===== src/rtl/music_pkg.sv =====
// Shared encodings for the music player controller: repeat modes and FSM states.
package music_pkg;

  localparam logic [1:0] REPEAT_NONE = 2'd0;
  localparam logic [1:0] REPEAT_ONE  = 2'd1;
  localparam logic [1:0] REPEAT_ALL  = 2'd2;

  typedef enum logic [1:0] {
    ST_PAUSED  = 2'd0,
    ST_PLAYING = 2'd1,
    ST_SWITCH  = 2'd2
  } state_e;

  // NONE -> ONE -> ALL -> NONE; the unused code 3 also falls back to NONE.
  function automatic logic [1:0] next_repeat(input logic [1:0] m);
    case (m)
      REPEAT_NONE: next_repeat = REPEAT_ONE;
      REPEAT_ONE:  next_repeat = REPEAT_ALL;
      default:     next_repeat = REPEAT_NONE;
    endcase
  endfunction

endpackage


===== src/rtl/song_index_counter.sv =====
// Modulo-NUM_SONGS up/down counter; load_zero wins over inc, inc over dec.
module song_index_counter #(
  parameter int NUM_SONGS = 4,
  parameter int SONG_W    = $clog2(NUM_SONGS)
) (
  input  logic              clk,
  input  logic              reset,
  input  logic              inc,
  input  logic              dec,
  input  logic              load_zero,
  output logic [SONG_W-1:0] index
);

  localparam logic [SONG_W-1:0] LAST = SONG_W'(NUM_SONGS - 1);

  always_ff @(posedge clk or negedge reset) begin
    if (!reset)         index <= '0;
    else if (load_zero) index <= '0;
    else if (inc)       index <= (index == LAST) ? '0 : index + 1'b1;
    else if (dec)       index <= (index == '0) ? LAST : index - 1'b1;
  end

endmodule


===== src/rtl/music_player_ctrl.sv =====
// Play/pause, song selection and repeat-mode controller; issues a multi-cycle
// player_reset pulse to song_reader/note_player whenever the song changes or restarts.
module music_player_ctrl
  import music_pkg::*;
#(
  parameter int NUM_SONGS    = 4,
  parameter int SONG_W       = $clog2(NUM_SONGS),
  parameter int RESET_CYCLES = 2
) (
  input  logic              clk,
  input  logic              reset,
  input  logic              play_button,
  input  logic              next_button,
  input  logic              prev_button,
  input  logic              mode_button,
  input  logic              song_done,
  output logic              play,
  output logic [SONG_W-1:0] current_song,
  output logic              player_reset,
  output logic [1:0]        repeat_mode
);

  localparam logic [3:0]        CNT_INIT = 4'(RESET_CYCLES - 1);
  localparam logic [SONG_W-1:0] LAST     = SONG_W'(NUM_SONGS - 1);

  state_e     state, state_nxt;
  logic       resume, resume_nxt;
  logic [3:0] cnt, cnt_nxt;
  logic       inc, dec, load_zero;

  song_index_counter #(.NUM_SONGS(NUM_SONGS), .SONG_W(SONG_W)) u_idx (
    .clk       (clk),
    .reset     (reset),
    .inc       (inc),
    .dec       (dec),
    .load_zero (load_zero),
    .index     (current_song)
  );

  always_ff @(posedge clk or negedge reset) begin
    if (!reset) begin
      state        <= ST_PAUSED;
      resume       <= 1'b0;
      cnt          <= '0;
      play         <= 1'b0;
      player_reset <= 1'b0;
      repeat_mode  <= REPEAT_NONE;
    end else begin
      state        <= state_nxt;
      resume       <= resume_nxt;
      cnt          <= cnt_nxt;
      play         <= (state_nxt == ST_PLAYING);
      player_reset <= (state_nxt == ST_SWITCH);
      if (mode_button) repeat_mode <= next_repeat(repeat_mode);
    end
  end

  // Only the highest-priority event acts: next > prev > song_done > play.
  always_comb begin
    state_nxt  = state;
    resume_nxt = resume;
    cnt_nxt    = cnt;
    inc        = 1'b0;
    dec        = 1'b0;
    load_zero  = 1'b0;
    case (state)
      ST_PAUSED, ST_PLAYING: begin
        if (next_button) begin
          inc        = 1'b1;
          resume_nxt = (state == ST_PLAYING);
          state_nxt  = ST_SWITCH;
          cnt_nxt    = CNT_INIT;
        end else if (prev_button) begin
          dec        = 1'b1;
          resume_nxt = (state == ST_PLAYING);
          state_nxt  = ST_SWITCH;
          cnt_nxt    = CNT_INIT;
        end else if (song_done && state == ST_PLAYING) begin
          state_nxt  = ST_SWITCH;
          cnt_nxt    = CNT_INIT;
          resume_nxt = 1'b1;
          case (repeat_mode)
            REPEAT_ONE: ;
            REPEAT_ALL: inc = 1'b1;
            default: begin
              if (current_song == LAST) begin
                load_zero  = 1'b1;
                resume_nxt = 1'b0;
              end else begin
                inc = 1'b1;
              end
            end
          endcase
        end else if (play_button) begin
          state_nxt = (state == ST_PLAYING) ? ST_PAUSED : ST_PLAYING;
        end
      end
      ST_SWITCH: begin
        if (cnt == '0) state_nxt = resume ? ST_PLAYING : ST_PAUSED;
        else           cnt_nxt   = cnt - 1'b1;
      end
      default: state_nxt = ST_PAUSED;
    endcase
  end

endmodule


===== config.mk =====
export PLATFORM = asap7
export DESIGN_NAME = music_player_ctrl
export DESIGN_NICKNAME = d
export VERILOG_FILES = /design/src/rtl/music_pkg.sv /design/src/rtl/song_index_counter.sv /design/src/rtl/music_player_ctrl.sv
export SDC_FILE = /design/constraint.sdc
export NUM_CORES = 1
export LEC_CHECK = 0
export ABC_CLOCK_PERIOD_IN_PS = 390
export BUFFER_PORTS_ARGS = -buffer_cell BUFx4_ASAP7_75t_R
export CELL_PAD_IN_SITES_DETAIL_PLACEMENT = 0
export CELL_PAD_IN_SITES_GLOBAL_PLACEMENT = 1
export CORE_AREA = 0.5 0.5 4.8 7.1
export CORNER = TC
export CTS_CLUSTER_DIAMETER = 50
export DETAILED_ROUTE_END_ITERATION = 6
export DIE_AREA = 0 0 5.3 7.6
export GPL_TIMING_DRIVEN = 0
export PLACE_DENSITY = 0.83
export SLEW_MARGIN = 20
export SYNTH_ARGS = -nofsm -noshare
export SYNTH_HDL_FRONTEND = slang
export SYNTH_HIERARCHICAL = 1
export SYNTH_MINIMUM_KEEP_SIZE = 0
export SYNTH_SLANG_ARGS = --single-unit

===== constraint.sdc =====
# times in ps, capacitances in fF
create_clock -name clk -period 390 [get_ports clk]
set_clock_uncertainty 10 [all_clocks]
set_input_delay 19.5 -clock clk [delete_from_list [all_inputs] [get_ports clk]]
set_output_delay 19.5 -clock clk [all_outputs]
set_load 0.5 [all_outputs]

# After elaboration in Yosys (flattened, before gate mapping)
# Cells that the tools add are included.
# totals
register_bits	13
in_bits	7
word_cells	69
# classes
n_addsub	3
n_eq_ne	9
muxes	38
reduce_logical	12
# ops
cell	count
$mux W1	20
$mux W2	10
$mux W4	4
$eq A2 B2 Y1 const B	4
$pmux W2 S2	2
$pmux W4 S2	1
$eq A2 B1 Y1 const B	3
$logic_not A2 Y1	3
$reduce_bool A3 Y1	2
$logic_not A4 Y1	1
$ne A4 B4 Y1 const B	1
$reduce_or A2 Y1	2
$sub A4 B1 Y4 const B	1
$reduce_and A3 Y1	1
$add A2 B1 Y2 const B	1
$ne A2 B2 Y1 const B	1
$pmux W1 S2	1
$reduce_and A2 Y1	1
$reduce_bool A2 Y1	1
$sub A2 B1 Y2 const B	1
$logic_and A1 B1 Y1	1

# Longest topological paths before layout
# Gate-level depths: netlist of the first run.
# logic_depth
word_depth	9
depth_mapped	9
ltp_nobuf	9

# By module
# Netlist of the first run, hierarchy kept.
# modules_own_cells
module	instances	cells_each	area_each_um2	seq_area_each_um2
music_player_ctrl	1	70	8.617	3.412
song_index_counter	1	14	1.852	0.758

# Worst setup path before layout of the first run
# OpenSTA, ideal clock, no wires.
# synth_path
kind	reg-to-reg
startpoint	register u_idx.index[0]
endpoint	register u_idx.index[1]
setup_time_ps	23.7
arrival_ps	262.0
t_required_ps	356.3
slack_ps	94.4
stages_incl_launch_ff	10
n_path_buf	0
synth_period_minus_slack_ps	295.6
cell_sequence	DFFASRHQNx1 > INVx4 > NAND2x1 > AO21x1 > AND5x1 > OA21x2 > INVx1 > AND3x1 > OR3x1 > AOI21x1
# synth_between
elab_chain_len	9
word_cells_on_any_way	22
# synth_rtl
element	line	text
start: declaration	song_index_counter.sv:11	output logic [SONG_W-1:0] index
start signal: assignment	song_index_counter.sv:19	else if (inc) index <= (index == LAST) ? '0 : index + 1'b1;
start signal: assignment	song_index_counter.sv:20	else if (dec) index <= (index == '0) ? LAST : index - 1'b1;
$eq A2 B2 Y1 (*)	music_player_ctrl.sv:86	if (current_song == LAST) begin
$mux W1 (*)	music_player_ctrl.sv:86	
$pmux W1 S2 (*)	music_player_ctrl.sv:82	case (repeat_mode)
$mux W1 (*)	music_player_ctrl.sv:78	end else if (song_done && state == ST_PLAYING) begin
$mux W1 (*)	music_player_ctrl.sv:73	end else if (prev_button) begin
$mux W1 (*)	music_player_ctrl.sv:68	if (next_button) begin
$mux W1 (*)	music_player_ctrl.sv:66	case (state)
net inc	music_player_ctrl.sv:29	logic inc, dec, load_zero;
$mux W2	song_index_counter.sv:19	
$mux W2	song_index_counter.sv:18	else if (load_zero) index <= '0;
# Mark *: on every way through the listed nets, which the timed path passes. The rest lies on a longest branch. The select of a mux whose other input is x is not followed.
# A chain may end at the register's enable or synchronous reset.

# Worst setup path in the final report of the first run
# Same ends and word-level chain as after synthesis.

==> impl_metrics.env, run 1 <==
export IMPL_outcome="finished clean"
export IMPL_first_global_vias=742
export IMPL_syn_area_um2=10.47
export IMPL_worstReg2RegStart="u_idx/index[0]"
export IMPL_avgViaCountPerCell=5.107
export IMPL_num_vias=812
export IMPL_final_period_utilization_pct=79.23
export IMPL_drt_iter0_drc=7
export IMPL_finalWirelength_um=175
export IMPL_synth_area_leaders="DFFASRHQNx1 40%, AND3x1 7.5%, AO21x1 6.7%, INVx1 5.4%, NAND2x1 4.2%"
export IMPL_synth_xor_area_share_pct=0
export IMPL_routedWlPerCell_um=1.101
export IMPL_cts_buffers=3
export IMPL_wl_m2_um=67
export IMPL_finalSetupViolCount=0
export IMPL_synth_comb_area_leader="simple AND/OR/NAND/NOR gates"
export IMPL_most_common_layout_cells="13 x INVx1, 12 x BUFx4, 11 x DFFASRHQNx1, 11 x TIEHIx1, 9 x AND3x1"
export IMPL_dr_wl_m4_um=10
export IMPL_drtAntennaViolNets=0
export IMPL_first_pass_iters=4
export IMPL_crit_buf_inv=2
export IMPL_slew_viol_final=0
export IMPL_hold_depth=3
export IMPL_synth_top_area_share_pct=39.83
export IMPL_area_growth_pct=33.01
export IMPL_die_h_um=7.600
export IMPL_start_util_pct=38.35
export IMPL_avgSynthCellArea_um2=0.1246
export IMPL_critPathArrivalTime_ps=324
export IMPL_synthAdderAreaFrac_pct=0
export IMPL_worstHoldStart="mode_button"
export IMPL_cts_tree="built"
export IMPL_power_w=0.0001666
export IMPL_yosys_warnings=33
export IMPL_cts_sinks=11
export IMPL_fin_util_pct=51.02
export IMPL_grt_usage_pct=6.039
export IMPL_fmax_mhz=3236
export IMPL_r2r_cells=9
export IMPL_synth_simple_area_share_pct=26.88
export IMPL_rsz0062_at_grt="no"
export IMPL_critPathMaxStageDelay_ps=81
export IMPL_crit_start="u_idx/index[0]"
export IMPL_r2r_slack_ps=81
export IMPL_core_area_um2=27.29
export IMPL_gp_congestion=0.4994
export IMPL_grt_max_degree=12
export IMPL_ctsResizeCount=0
export IMPL_numPortBuffers=12
export IMPL_worst_slew_pin_slew_ps=80.29
export IMPL_synthFlopType="DFFASRHQNx1"
export IMPL_ioPinCount=13
export IMPL_synth_compound_area_share_pct=22.84
export IMPL_power_density_nw_per_um2=11960
export IMPL_ys_ff_latch=11
export IMPL_drc_errors=0
export IMPL_cts_setup_buffers=0
export IMPL_cts_hold_buf=2
export IMPL_ys_types=24
export IMPL_crit_path_top_delay_cell="DFFASRHQNx1"
export IMPL_hp_class="input port to flip-flop"
export IMPL_min_to="repeat_mode[1]"
export IMPL_post_route_min_period_ps=309.0
export IMPL_nFillCells=159
export IMPL_fin_setup_tns_ps=0
export IMPL_worstSetupStartpointType="flip-flop"
export IMPL_clk_path_buf_depth=2
export IMPL_clk_pin_slew_worst_paths_ps=22
export IMPL_die_w_um=5.300
export IMPL_syn_instance_count=84
export IMPL_path_cells="INVx4 -> NAND2x1 -> AO21x1 -> AND5x1 -> OA21x2 -> INVx1 -> AND3x1 -> OR3x1 -> AOI21x1"
export IMPL_critPathKind="flip-flop to flip-flop"
export IMPL_leakagePower_nw=9.696
export IMPL_die_area_um2=40.28
export IMPL_yosysTopAreaCell="DFFASRHQNx1"
export IMPL_grt_pass1_wl_um=305
export IMPL_drive_above_1_share_pct=30.63
export IMPL_clockRootBuffer="BUFx2"
export IMPL_num_antenna_cells=0
export IMPL_clk_latency_ps=40
export IMPL_cp_data_required_time_ps=405
export IMPL_overflow=0
export IMPL_htree_levels=1
export IMPL_crit_family="simple AND/OR/NAND/NOR gates"
export IMPL_cap_violations=0
export IMPL_reg2reg_to="u_idx/index[1]"
export IMPL_seq_area_frac_synth_pct=39.83
export IMPL_worstPathMaxFanout=4
export IMPL_max_slew_margin_pct=74.91
export IMPL_hold_viol_final=0
export IMPL_final_common_cell="INVx1"
export IMPL_async_flop_share_pct=100.0
export IMPL_wl_m3_um=92
export IMPL_cp_end_kind="flip-flop"
export IMPL_hpwl_um=144.7
export IMPL_row_count=24
export IMPL_nets=119
export IMPL_vdd_drop_max_v=0.002507
==> worst max-delay path by stage <==
stage | endpoint | slack [ps] | depth (start not counted)
after floorplan | u_idx/index[1] | 94 | 9
after global placement | u_idx/index[1] | 82 | 9
after detailed placement | u_idx/index[1] | 76 | 9
after CTS | u_idx/index[1] | 79 | 9
after global routing | u_idx/index[1] | 74 | 9
final | u_idx/index[1] | 81 | 9
==> layout make-up <==
class	instances	area, um2	share of cell area, %
Multi-Input combinational cell	52	5.205	37.38
Tie cell	11	0.4811	3.455
Tap cell	48	1.400	10.05
Sequential cell	11	4.170	29.95
Clock buffer	4	0.2916	2.094
Inverter	18	0.9331	6.702
Buffer	1	0.07290	0.5236
Timing Repair Buffer	14	1.371	9.843
==> per-layer routing <==
layer | GRT usage (%) | share of wire (%)
M2 | 12.44 | 38
M3 | 12.18 | 53
M4 | 2.045 | 5.7
M5 | 2.775 | 2.3
M6 | 0 | 0
M7 | 0 | 0
==> synth_stat cells, types with 3 or more instances <==
master / number
INVx1: 13
DFFASRHQNx1: 11
AND3x1: 9
AO21x1: 8
NAND2x1: 5
OR3x1: 4
AND2x2: 3
AND4x1: 3
AOI21x1: 3
INVx2: 3
OA21x2: 3
OAI21x1: 3
==> where the power goes <==
group	switching (W)	internal, W
Sequential	0.0000160	0.0000438
Combinational	0.0000407	0.0000447
Clock	0.0000110	0.0000104
Total	0.0000677	0.0000988
==> cell families after synthesis <==
group	after synthesis
simple gates	30
buf+inv	19
other cells	2
flops	11
compound gates	22
==> stage by stage <==
step,hold WS [ps],setup slack [ps],area [um2],cells
2_1_floorplan,-11.66,94.37,10.86,93
3_3_place_gp,13.83,81.55,13.49,153
3_5_place_dp,13.82,76.18,13.49,153
4_1_cts,1.722,79.32,13.92,159
5_1_grt,1.547,74.03,13.92,159
6_report,3.049,80.99,13.92,159
==> flip-flops by register name, summed over array words and instances, names as in the netlist <==
| signal | cells |
|---|---|
| cnt | 4 |
| play | 1 |
| player_reset | 1 |
| repeat_mode | 2 |
| resume | 1 |
| u_idx/index | 2 |
==> worst min-delay path, delay by kind of cell <==
family / cells / cell delay, ps
buffers and inverters: 2 / 29
AOI/OAI and AO/OA: 1 / 19
Note: power is estimated with default switching activity, not from simulation.
==> inputs of run 2 (changes only) <==
--- a/config.mk
+++ b/config.mk
@@ -5,7 +5,7 @@
 export SDC_FILE = /design/constraint.sdc
 export NUM_CORES = 1
 export LEC_CHECK = 0
-export ABC_CLOCK_PERIOD_IN_PS = 390
+export ABC_CLOCK_PERIOD_IN_PS = 300
 export BUFFER_PORTS_ARGS = -buffer_cell BUFx4_ASAP7_75t_R
 export CELL_PAD_IN_SITES_DETAIL_PLACEMENT = 0
 export CELL_PAD_IN_SITES_GLOBAL_PLACEMENT = 1
==> constraint.sdc (replaced) <==
# times in ps, capacitances in fF
create_clock -name clk -period 300 [get_ports clk]
set_clock_uncertainty 10 [all_clocks]
set_input_delay 15 -clock clk [delete_from_list [all_inputs] [get_ports clk]]
set_output_delay 15 -clock clk [all_outputs]
set_load 0.5 [all_outputs]
==> run 2 against run 1 <==
Critical path depth stayed put. Cell count increased by 4.4%. First-iteration DRC count is 43% higher. Critical path type unchanged. Largest cell class unchanged. Non-clock buffer count is 7 higher. Combinational power is 51% higher. Sequential power up 23%. Critical endpoint unchanged.
==> impl_metrics.env, run 2 (synthesized netlist as in run 1, its figures left out) <==
export IMPL_outcome="finished clean"
export IMPL_final_period_utilization_pct=97.57
export IMPL_vdd_drop_max_v=0.003615
export IMPL_slew_viol_final=0
export IMPL_fin_setup_tns_ps=0
export IMPL_avgViaCountPerCell=5.048
export IMPL_most_common_layout_cells="13 x INVx1, 12 x BUFx4, 11 x DFFASRHQNx1, 11 x TIEHIx1"
export IMPL_instances_no_fill=166
export IMPL_cts_sinks=11
export IMPL_crit_family="simple AND/OR/NAND/NOR gates"
export IMPL_area_growth_pct=39.14
export IMPL_numPortBuffers=12
export IMPL_path_cells="INVx4 -> NAND2x1 -> AO21x1 -> AND5x1 -> OA21x2 -> INVx1 -> AND3x1 -> OR3x1 -> AOI21x1"
export IMPL_first_global_vias=786
export IMPL_max_slew_margin_pct=81.50
export IMPL_core_area_um2=27.29
export IMPL_largestRegisters="cnt: 4 flops, repeat_mode: 2 flops, u_idx/index: 2 flops"
export IMPL_crit_start="u_idx/index[0]"
export IMPL_cts_buffers=3
export IMPL_worstReg2RegStart="u_idx/index[0]"
export IMPL_cap_violations=0
export IMPL_die_w_um=5.300
export IMPL_grt_usage_pct=6.469
export IMPL_cp_end_kind="flip-flop"
export IMPL_worstPathMaxFanout=3
export IMPL_hold_viol_final=0
export IMPL_start_util_pct=38.35
export IMPL_leakagePower_nw=10.61
export IMPL_htree_levels=1
export IMPL_critPathArrivalTime_ps=308
export IMPL_post_route_min_period_ps=292.7
export IMPL_hpwl_um=144.7
export IMPL_finalWirelength_um=190
export IMPL_critPathKind="flip-flop to flip-flop"
export IMPL_routedWlPerCell_um=1.145
export IMPL_drtAntennaViolNets=0
export IMPL_finalSetupViolCount=0
export IMPL_num_antenna_cells=0
export IMPL_worstSetupStartpointType="flip-flop"
export IMPL_die_area_um2=40.28
export IMPL_hold_depth=3
export IMPL_drive_above_1_share_pct=34.75
export IMPL_crit_cells=9
export IMPL_fmax_mhz=3416
export IMPL_ioPinCount=13
export IMPL_grt_pass1_wl_um=326
export IMPL_clk_pin_slew_worst_paths_ps=22
export IMPL_overflow=0
export IMPL_r2r_cells=9
export IMPL_cp_endpoint="u_idx/index[1]"
export IMPL_clk_latency_ps=40
export IMPL_clockRootBuffer="BUFx2"
export IMPL_largest_reg_flops=4
export IMPL_post_place_cells=153
export IMPL_rsz0062_at_grt="no"
export IMPL_grt_max_degree=12
export IMPL_nets=126
export IMPL_gp_congestion=0.4994
export IMPL_crit_path_top_delay_cell="DFFASRHQNx1"
export IMPL_top_register="cnt"
export IMPL_final_common_cell="INVx1"
export IMPL_row_count=24
export IMPL_worst_slew_pin_slew_ps=59.20
export IMPL_critPathMaxStageDelay_ps=72
export IMPL_clk_path_buf_depth=2
export IMPL_drc_errors=0
export IMPL_first_pass_iters=3
export IMPL_num_vias=838
export IMPL_fin_util_pct=53.37
export IMPL_cp_data_required_time_ps=315
export IMPL_r2r_slack_ps=7
export IMPL_drt_iter0_drc=10
export IMPL_die_h_um=7.600
export IMPL_crit_buf_inv=2
export IMPL_cts_tree="built"
export IMPL_power_density_nw_per_um2=15810
export IMPL_hp_class="input port to flip-flop"
export IMPL_reg2reg_to="u_idx/index[1]"
run 2: changes by cell type in the layout (fill, tap and decap cells not counted):
cell / change
BUFx3: +4
BUFx2: +2
BUFx6f: +1
run 2: how the worst min path moves through the flow:
stage,from,end,slack (ps)
6_report,play_button,play,10
2_1_floorplan,reset,cnt[0],-16
5_1_grt,play_button,play,9
3_3_place_gp,reset,cnt[2],9
4_1_cts,play_button,play,9
3_5_place_dp,reset,cnt[2],9
run 2: worst reg2reg max path: stages (launching register included):
cell,delay (ps)
DFFASRHQNx1,72
INVx4,13
NAND2x1,15
AO21x1,22
AND5x1,44
OA21x2,27
INVx1,9
AND3x1,20
OR3x1,32
AOI21x1,13
run 2: report_power, final:
part           total [W]  internal, W  switching [W]  leakage, nW
Combinational   0.000129    0.0000684      0.0000604         8.57
Clock          0.0000280    0.0000135      0.0000145        0.273
Sequential     0.0000733    0.0000569      0.0000165         1.76
Total           0.000230     0.000139      0.0000915         10.6
run 2: layer usage:
| layer | track usage (%) | share of wire (%) | vias to the layer above | routed length [um] |
|---|---|---|---|---|
| M7 | 0 | 0 | - | 0 |
| M6 | 0 | 0 | 0 | 0 |
| M5 | 2.775 | 2.6 | 0 | 5 |
| M4 | 1.830 | 4.2 | 7 | 8 |
| M3 | 13.28 | 53 | 30 | 101 |
| M2 | 13.54 | 39 | 463 | 74 |
| M1 | - | - | 338 | - |
run 2: stage by stage:
stage          area (um2)  total power [W]  hold slack, ps  setup WS, ps
6_report            14.57        0.0002303           9.615         7.284
3_3_place_gp        13.49        0.0001890           9.328        -8.445
2_1_floorplan       10.86        0.0001595          -16.16         4.366
5_1_grt             14.57        0.0002388           8.921         1.470
4_1_cts             14.39        0.0002261           9.334         3.717
3_5_place_dp        13.49        0.0001902           9.316        -13.82
run 2: area by class of cell:
class / instances / area [um2]
Tie cell: 11 / 0.4811
Inverter: 18 / 0.9331
Buffer: 1 / 0.07290
Sequential cell: 11 / 4.170
Timing Repair Buffer: 21 / 2.012
Fill cell: 160 / 12.73
Clock buffer: 4 / 0.2916
Multi-Input combinational cell: 52 / 5.205
Tap cell: 48 / 1.400
run 2: timing repair:
action                     in CTS  in global routing
hold buffers                    4                  0
setup buffers                   3                  2
setup endpoints to repair       1                  1
resized for setup               0                  0
pin swaps                       1                  0
hold endpoints to repair       13                  0
==> inputs of run 3 (changes only) <==
--- a/config.mk
+++ b/config.mk
@@ -9,16 +9,14 @@
 export BUFFER_PORTS_ARGS = -buffer_cell BUFx4_ASAP7_75t_R
 export CELL_PAD_IN_SITES_DETAIL_PLACEMENT = 0
 export CELL_PAD_IN_SITES_GLOBAL_PLACEMENT = 1
-export CORE_AREA = 0.5 0.5 4.8 7.1
+export CORE_AREA = 0.5 0.5 4.8 7
 export CORNER = TC
 export CTS_CLUSTER_DIAMETER = 50
 export DETAILED_ROUTE_END_ITERATION = 6
-export DIE_AREA = 0 0 5.3 7.6
+export DIE_AREA = 0 0 5.3 7.5
 export GPL_TIMING_DRIVEN = 0
-export PLACE_DENSITY = 0.83
+export PLACE_DENSITY = 0.82
 export SLEW_MARGIN = 20
 export SYNTH_ARGS = -nofsm -noshare
 export SYNTH_HDL_FRONTEND = slang
-export SYNTH_HIERARCHICAL = 1
-export SYNTH_MINIMUM_KEEP_SIZE = 0
 export SYNTH_SLANG_ARGS = --single-unit
==> run 3 against run 2 <==
Worst hold slack better by 0.94 ps. Synthesized area is 2.6% lower. Final area is 4.5% lower. Synthesized cell count is 7.1% lower. Sequential share of layout area is 1.4 points higher. Via count is 10% lower. Setup slack better by 49 ps. Highest routed layer unchanged. Wire length is 3.2% lower. Register-to-register slack better by 49 ps. Global-route usage is 0.074 points lower. Clock-buffer cell count stayed put. Die area is 1.3% lower.
==> impl_metrics.env, run 3 <==
export IMPL_r2r_cells=5
export IMPL_hpwl_um=144.9
export IMPL_clock_power_share_pct=16.5
export IMPL_ff_latch_area_um2=4.170
export IMPL_ys_ff_latch=11
export IMPL_grt_pass1_wl_um=318
export IMPL_largestRegisters="cnt: 4 flops, repeat_mode: 2 flops, u_idx.index: 2 flops"
export IMPL_drc_errors=0
export IMPL_first_pass_iters=3
export IMPL_cts_sinks=11
export IMPL_max_slew_margin_pct=81.10
export IMPL_finalWirelength_um=184
export IMPL_cts_tree="built"
export IMPL_crit_cells=5
export IMPL_vdd_drop_max_v=0.006586
export IMPL_avgSynthCellArea_um2=0.1307
export IMPL_grt_max_degree=12
export IMPL_num_antenna_cells=0
export IMPL_numPortBuffers=12
export IMPL_hp_class="input port to flip-flop"
export IMPL_nFillCells=157
export IMPL_die_h_um=7.500
export IMPL_async_flop_share_pct=100.0
export IMPL_synth_most_common_cell="INVx1"
export IMPL_clk_pin_slew_worst_paths_ps=23
export IMPL_p_int_w=0.0001524
export IMPL_crit_buf_inv=0
export IMPL_post_route_min_period_ps=243.8
export IMPL_die_area_um2=39.75
export IMPL_worstSetupStartpointType="flip-flop"
export IMPL_outcome="finished clean"
export IMPL_p_sw_share_pct=36.97
export IMPL_critPathKind="flip-flop to flip-flop"
export IMPL_core_area_um2=26.16
export IMPL_start_util_pct=38.96
export IMPL_r2r_slack_ps=56
export IMPL_drtAntennaViolNets=0
export IMPL_ioPinCount=13
export IMPL_die_w_um=5.300
export IMPL_worstPathMaxFanout=6
export IMPL_critPathArrivalTime_ps=271
export IMPL_p_comb_share_pct=51.2
export IMPL_top_register="cnt"
export IMPL_crit_path_top_delay_cell="DFFASRHQNx1"
export IMPL_gp_congestion=0.4857
export IMPL_avgViaCountPerCell=4.890
export IMPL_hold_viol_final=0
export IMPL_hold_depth=4
export IMPL_p_sw_w=0.00008937
export IMPL_cap_violations=0
export IMPL_cp_data_required_time_ps=327
export IMPL_rsz0062_at_grt="no"
export IMPL_largest_reg_flops=4
export IMPL_crit_family="simple AND/OR/NAND/NOR gates"
export IMPL_finalSetupViolCount=0
export IMPL_row_count=23
export IMPL_area_growth_pct=36.49
export IMPL_power_density_nw_per_um2=17380
export IMPL_fin_setup_tns_ps=0
export IMPL_most_common_layout_cells="12 x INVx1, 12 x BUFx4, 11 x DFFASRHQNx1, 11 x TIEHIx1, 8 x AND3x1"
export IMPL_drt_iter0_drc=11
export IMPL_leakagePower_nw=9.682
export IMPL_multiInputGateArea_um2=5.190
export IMPL_grt_usage_pct=6.395
export IMPL_overflow=0
export IMPL_clk_path_buf_depth=2
export IMPL_nets=116
export IMPL_clockRootBuffer="BUFx2"
export IMPL_path_cells="OR2x2 -> MAJx2 -> AND5x1 -> OA21x2 -> OR4x1"
export IMPL_fmax_mhz=4103
export IMPL_syn_area_um2=10.19
export IMPL_htree_levels=1
export IMPL_routedWlPerCell_um=1.195
export IMPL_yosysTopAreaCell="DFFASRHQNx1"
export IMPL_ys_types=26
export IMPL_cts_setup_buffers=0
export IMPL_syn_instance_count=78
export IMPL_critPathMaxStageDelay_ps=82
export IMPL_hold_ws_ps=10.56
export IMPL_synth_area_leaders="DFFASRHQNx1 41%, AND3x1 6.9%, AO21x1 5.2%, INVx1 5.2%, OR3x1 4.3%"
export IMPL_synth_top_area_share_pct=40.92
export IMPL_final_period_utilization_pct=81.25
export IMPL_synthFlopType="DFFASRHQNx1"
export IMPL_drive_above_1_share_pct=37.96
export IMPL_yosys_warnings=1
export IMPL_worst_slew_pin_slew_ps=60.48
export IMPL_first_global_vias=794
export IMPL_cts_buffers=3
export IMPL_clk_latency_ps=41
export IMPL_num_vias=753
export IMPL_slew_viol_final=0
export IMPL_synthTopCellsByCount="12 x INVx1, 11 x DFFASRHQNx1, 8 x AND3x1, 6 x AO21x1, 5 x OR3x1"
export IMPL_pwr_share_seq_pct=32.3
export IMPL_cp_end_kind="flip-flop"
export IMPL_seq_area_frac_synth_pct=40.92
run 3: changes by cell type after synthesis, moves of 2 or more:
cell,previous run,this run
AOI21x1,3,1
NAND2x1,5,3
AND2x4,2,0
XOR2x2,0,2
OAI21x1,3,1
AO21x1,8,6
OR2x2,1,3
OR4x1,0,2
AO221x1,2,0
run 3: repair_timing:
| action | CTS | global route |
|---|---|---|
| gates resized for setup | 0 | 0 |
| endpoints found under the hold margin | 13 | 0 |
| hold buffers | 4 | 0 |
run 3: logic make-up after synthesis:
kind of cell / count (synthesis) / share of synthesized area, %
DFF: 11 / 40.92
other: 1 / 0.4292
xor gates and xnor gates: 3 / 4.864
adders and majority gates: 1 / 1.288
buffers and inverters: 16 / 7.725
and+or+nand+nor: 29 / 26.90
AOI/OAI and AO/OA: 17 / 17.88
run 3: power groups by stage:
stage / Clock, W / Combinational (W) / Sequential [W]
after floorplan: 0 / 0.0000944 / 0.0000765
after global placement: 0 / 0.000122 / 0.0000790
after detailed placement: 0 / 0.000124 / 0.0000793
after CTS: 0.0000403 / 0.000125 / 0.0000782
after global routing: 0.0000416 / 0.000130 / 0.0000798
final: 0.0000398 / 0.000124 / 0.0000781
run 3: worst min-delay path, delay by kind of cell:
| kind | cells | cell delay, ps |
|---|---|---|
| compound gates | 1 | 19 |
| buf+inv | 3 | 44 |
run 3: path summary, 6_finish.rpt:
kind | from | endpoint
min | mode_button | repeat_mode[0]
max | u_idx.index[0] | u_idx.index[1]
min in group asynchronous | reset | cnt[1]
max in group asynchronous | reset | player_reset
min reg2reg | u_idx.index[0] | u_idx.index[0]
max reg2reg | u_idx.index[0] | u_idx.index[1]
run 3: per-stage QoR:
stage                     worst slack, ps  total power [W]  utilization, %  instance area, um2  std cells
final                               56.25        0.0002417           53.18               13.91        154
after global routing                52.22        0.0002514           53.18               13.91        154
after CTS                           55.98        0.0002436           53.18               13.91        154
after detailed placement            55.54        0.0002031           50.45               13.19        146
after global placement              56.08        0.0002013           50.45               13.19        146
after floorplan                     63.99        0.0001709               -               10.63         88
run 3: cell type report:
class / count / area share, %
tie: 11 / 3.459
inverter: 15 / 5.031
tap: 46 / 9.644
clock buffer: 4 / 3.040
timing repair buffer: 16 / 10.90
buffer: 1 / 0.6289
sequential: 11 / 29.98
multi-input combinational: 50 / 37.32
run 3: metal layers:
| metal | GRT usage (%) | routed length, um |
|---|---|---|
| M3 | 13.51 | 102 |
| M6 | 0 | 0 |
| M2 | 13.17 | 70 |
| M7 | 0 | 0 |
| M4 | 1.204 | 6 |
| M5 | 3.202 | 5 |
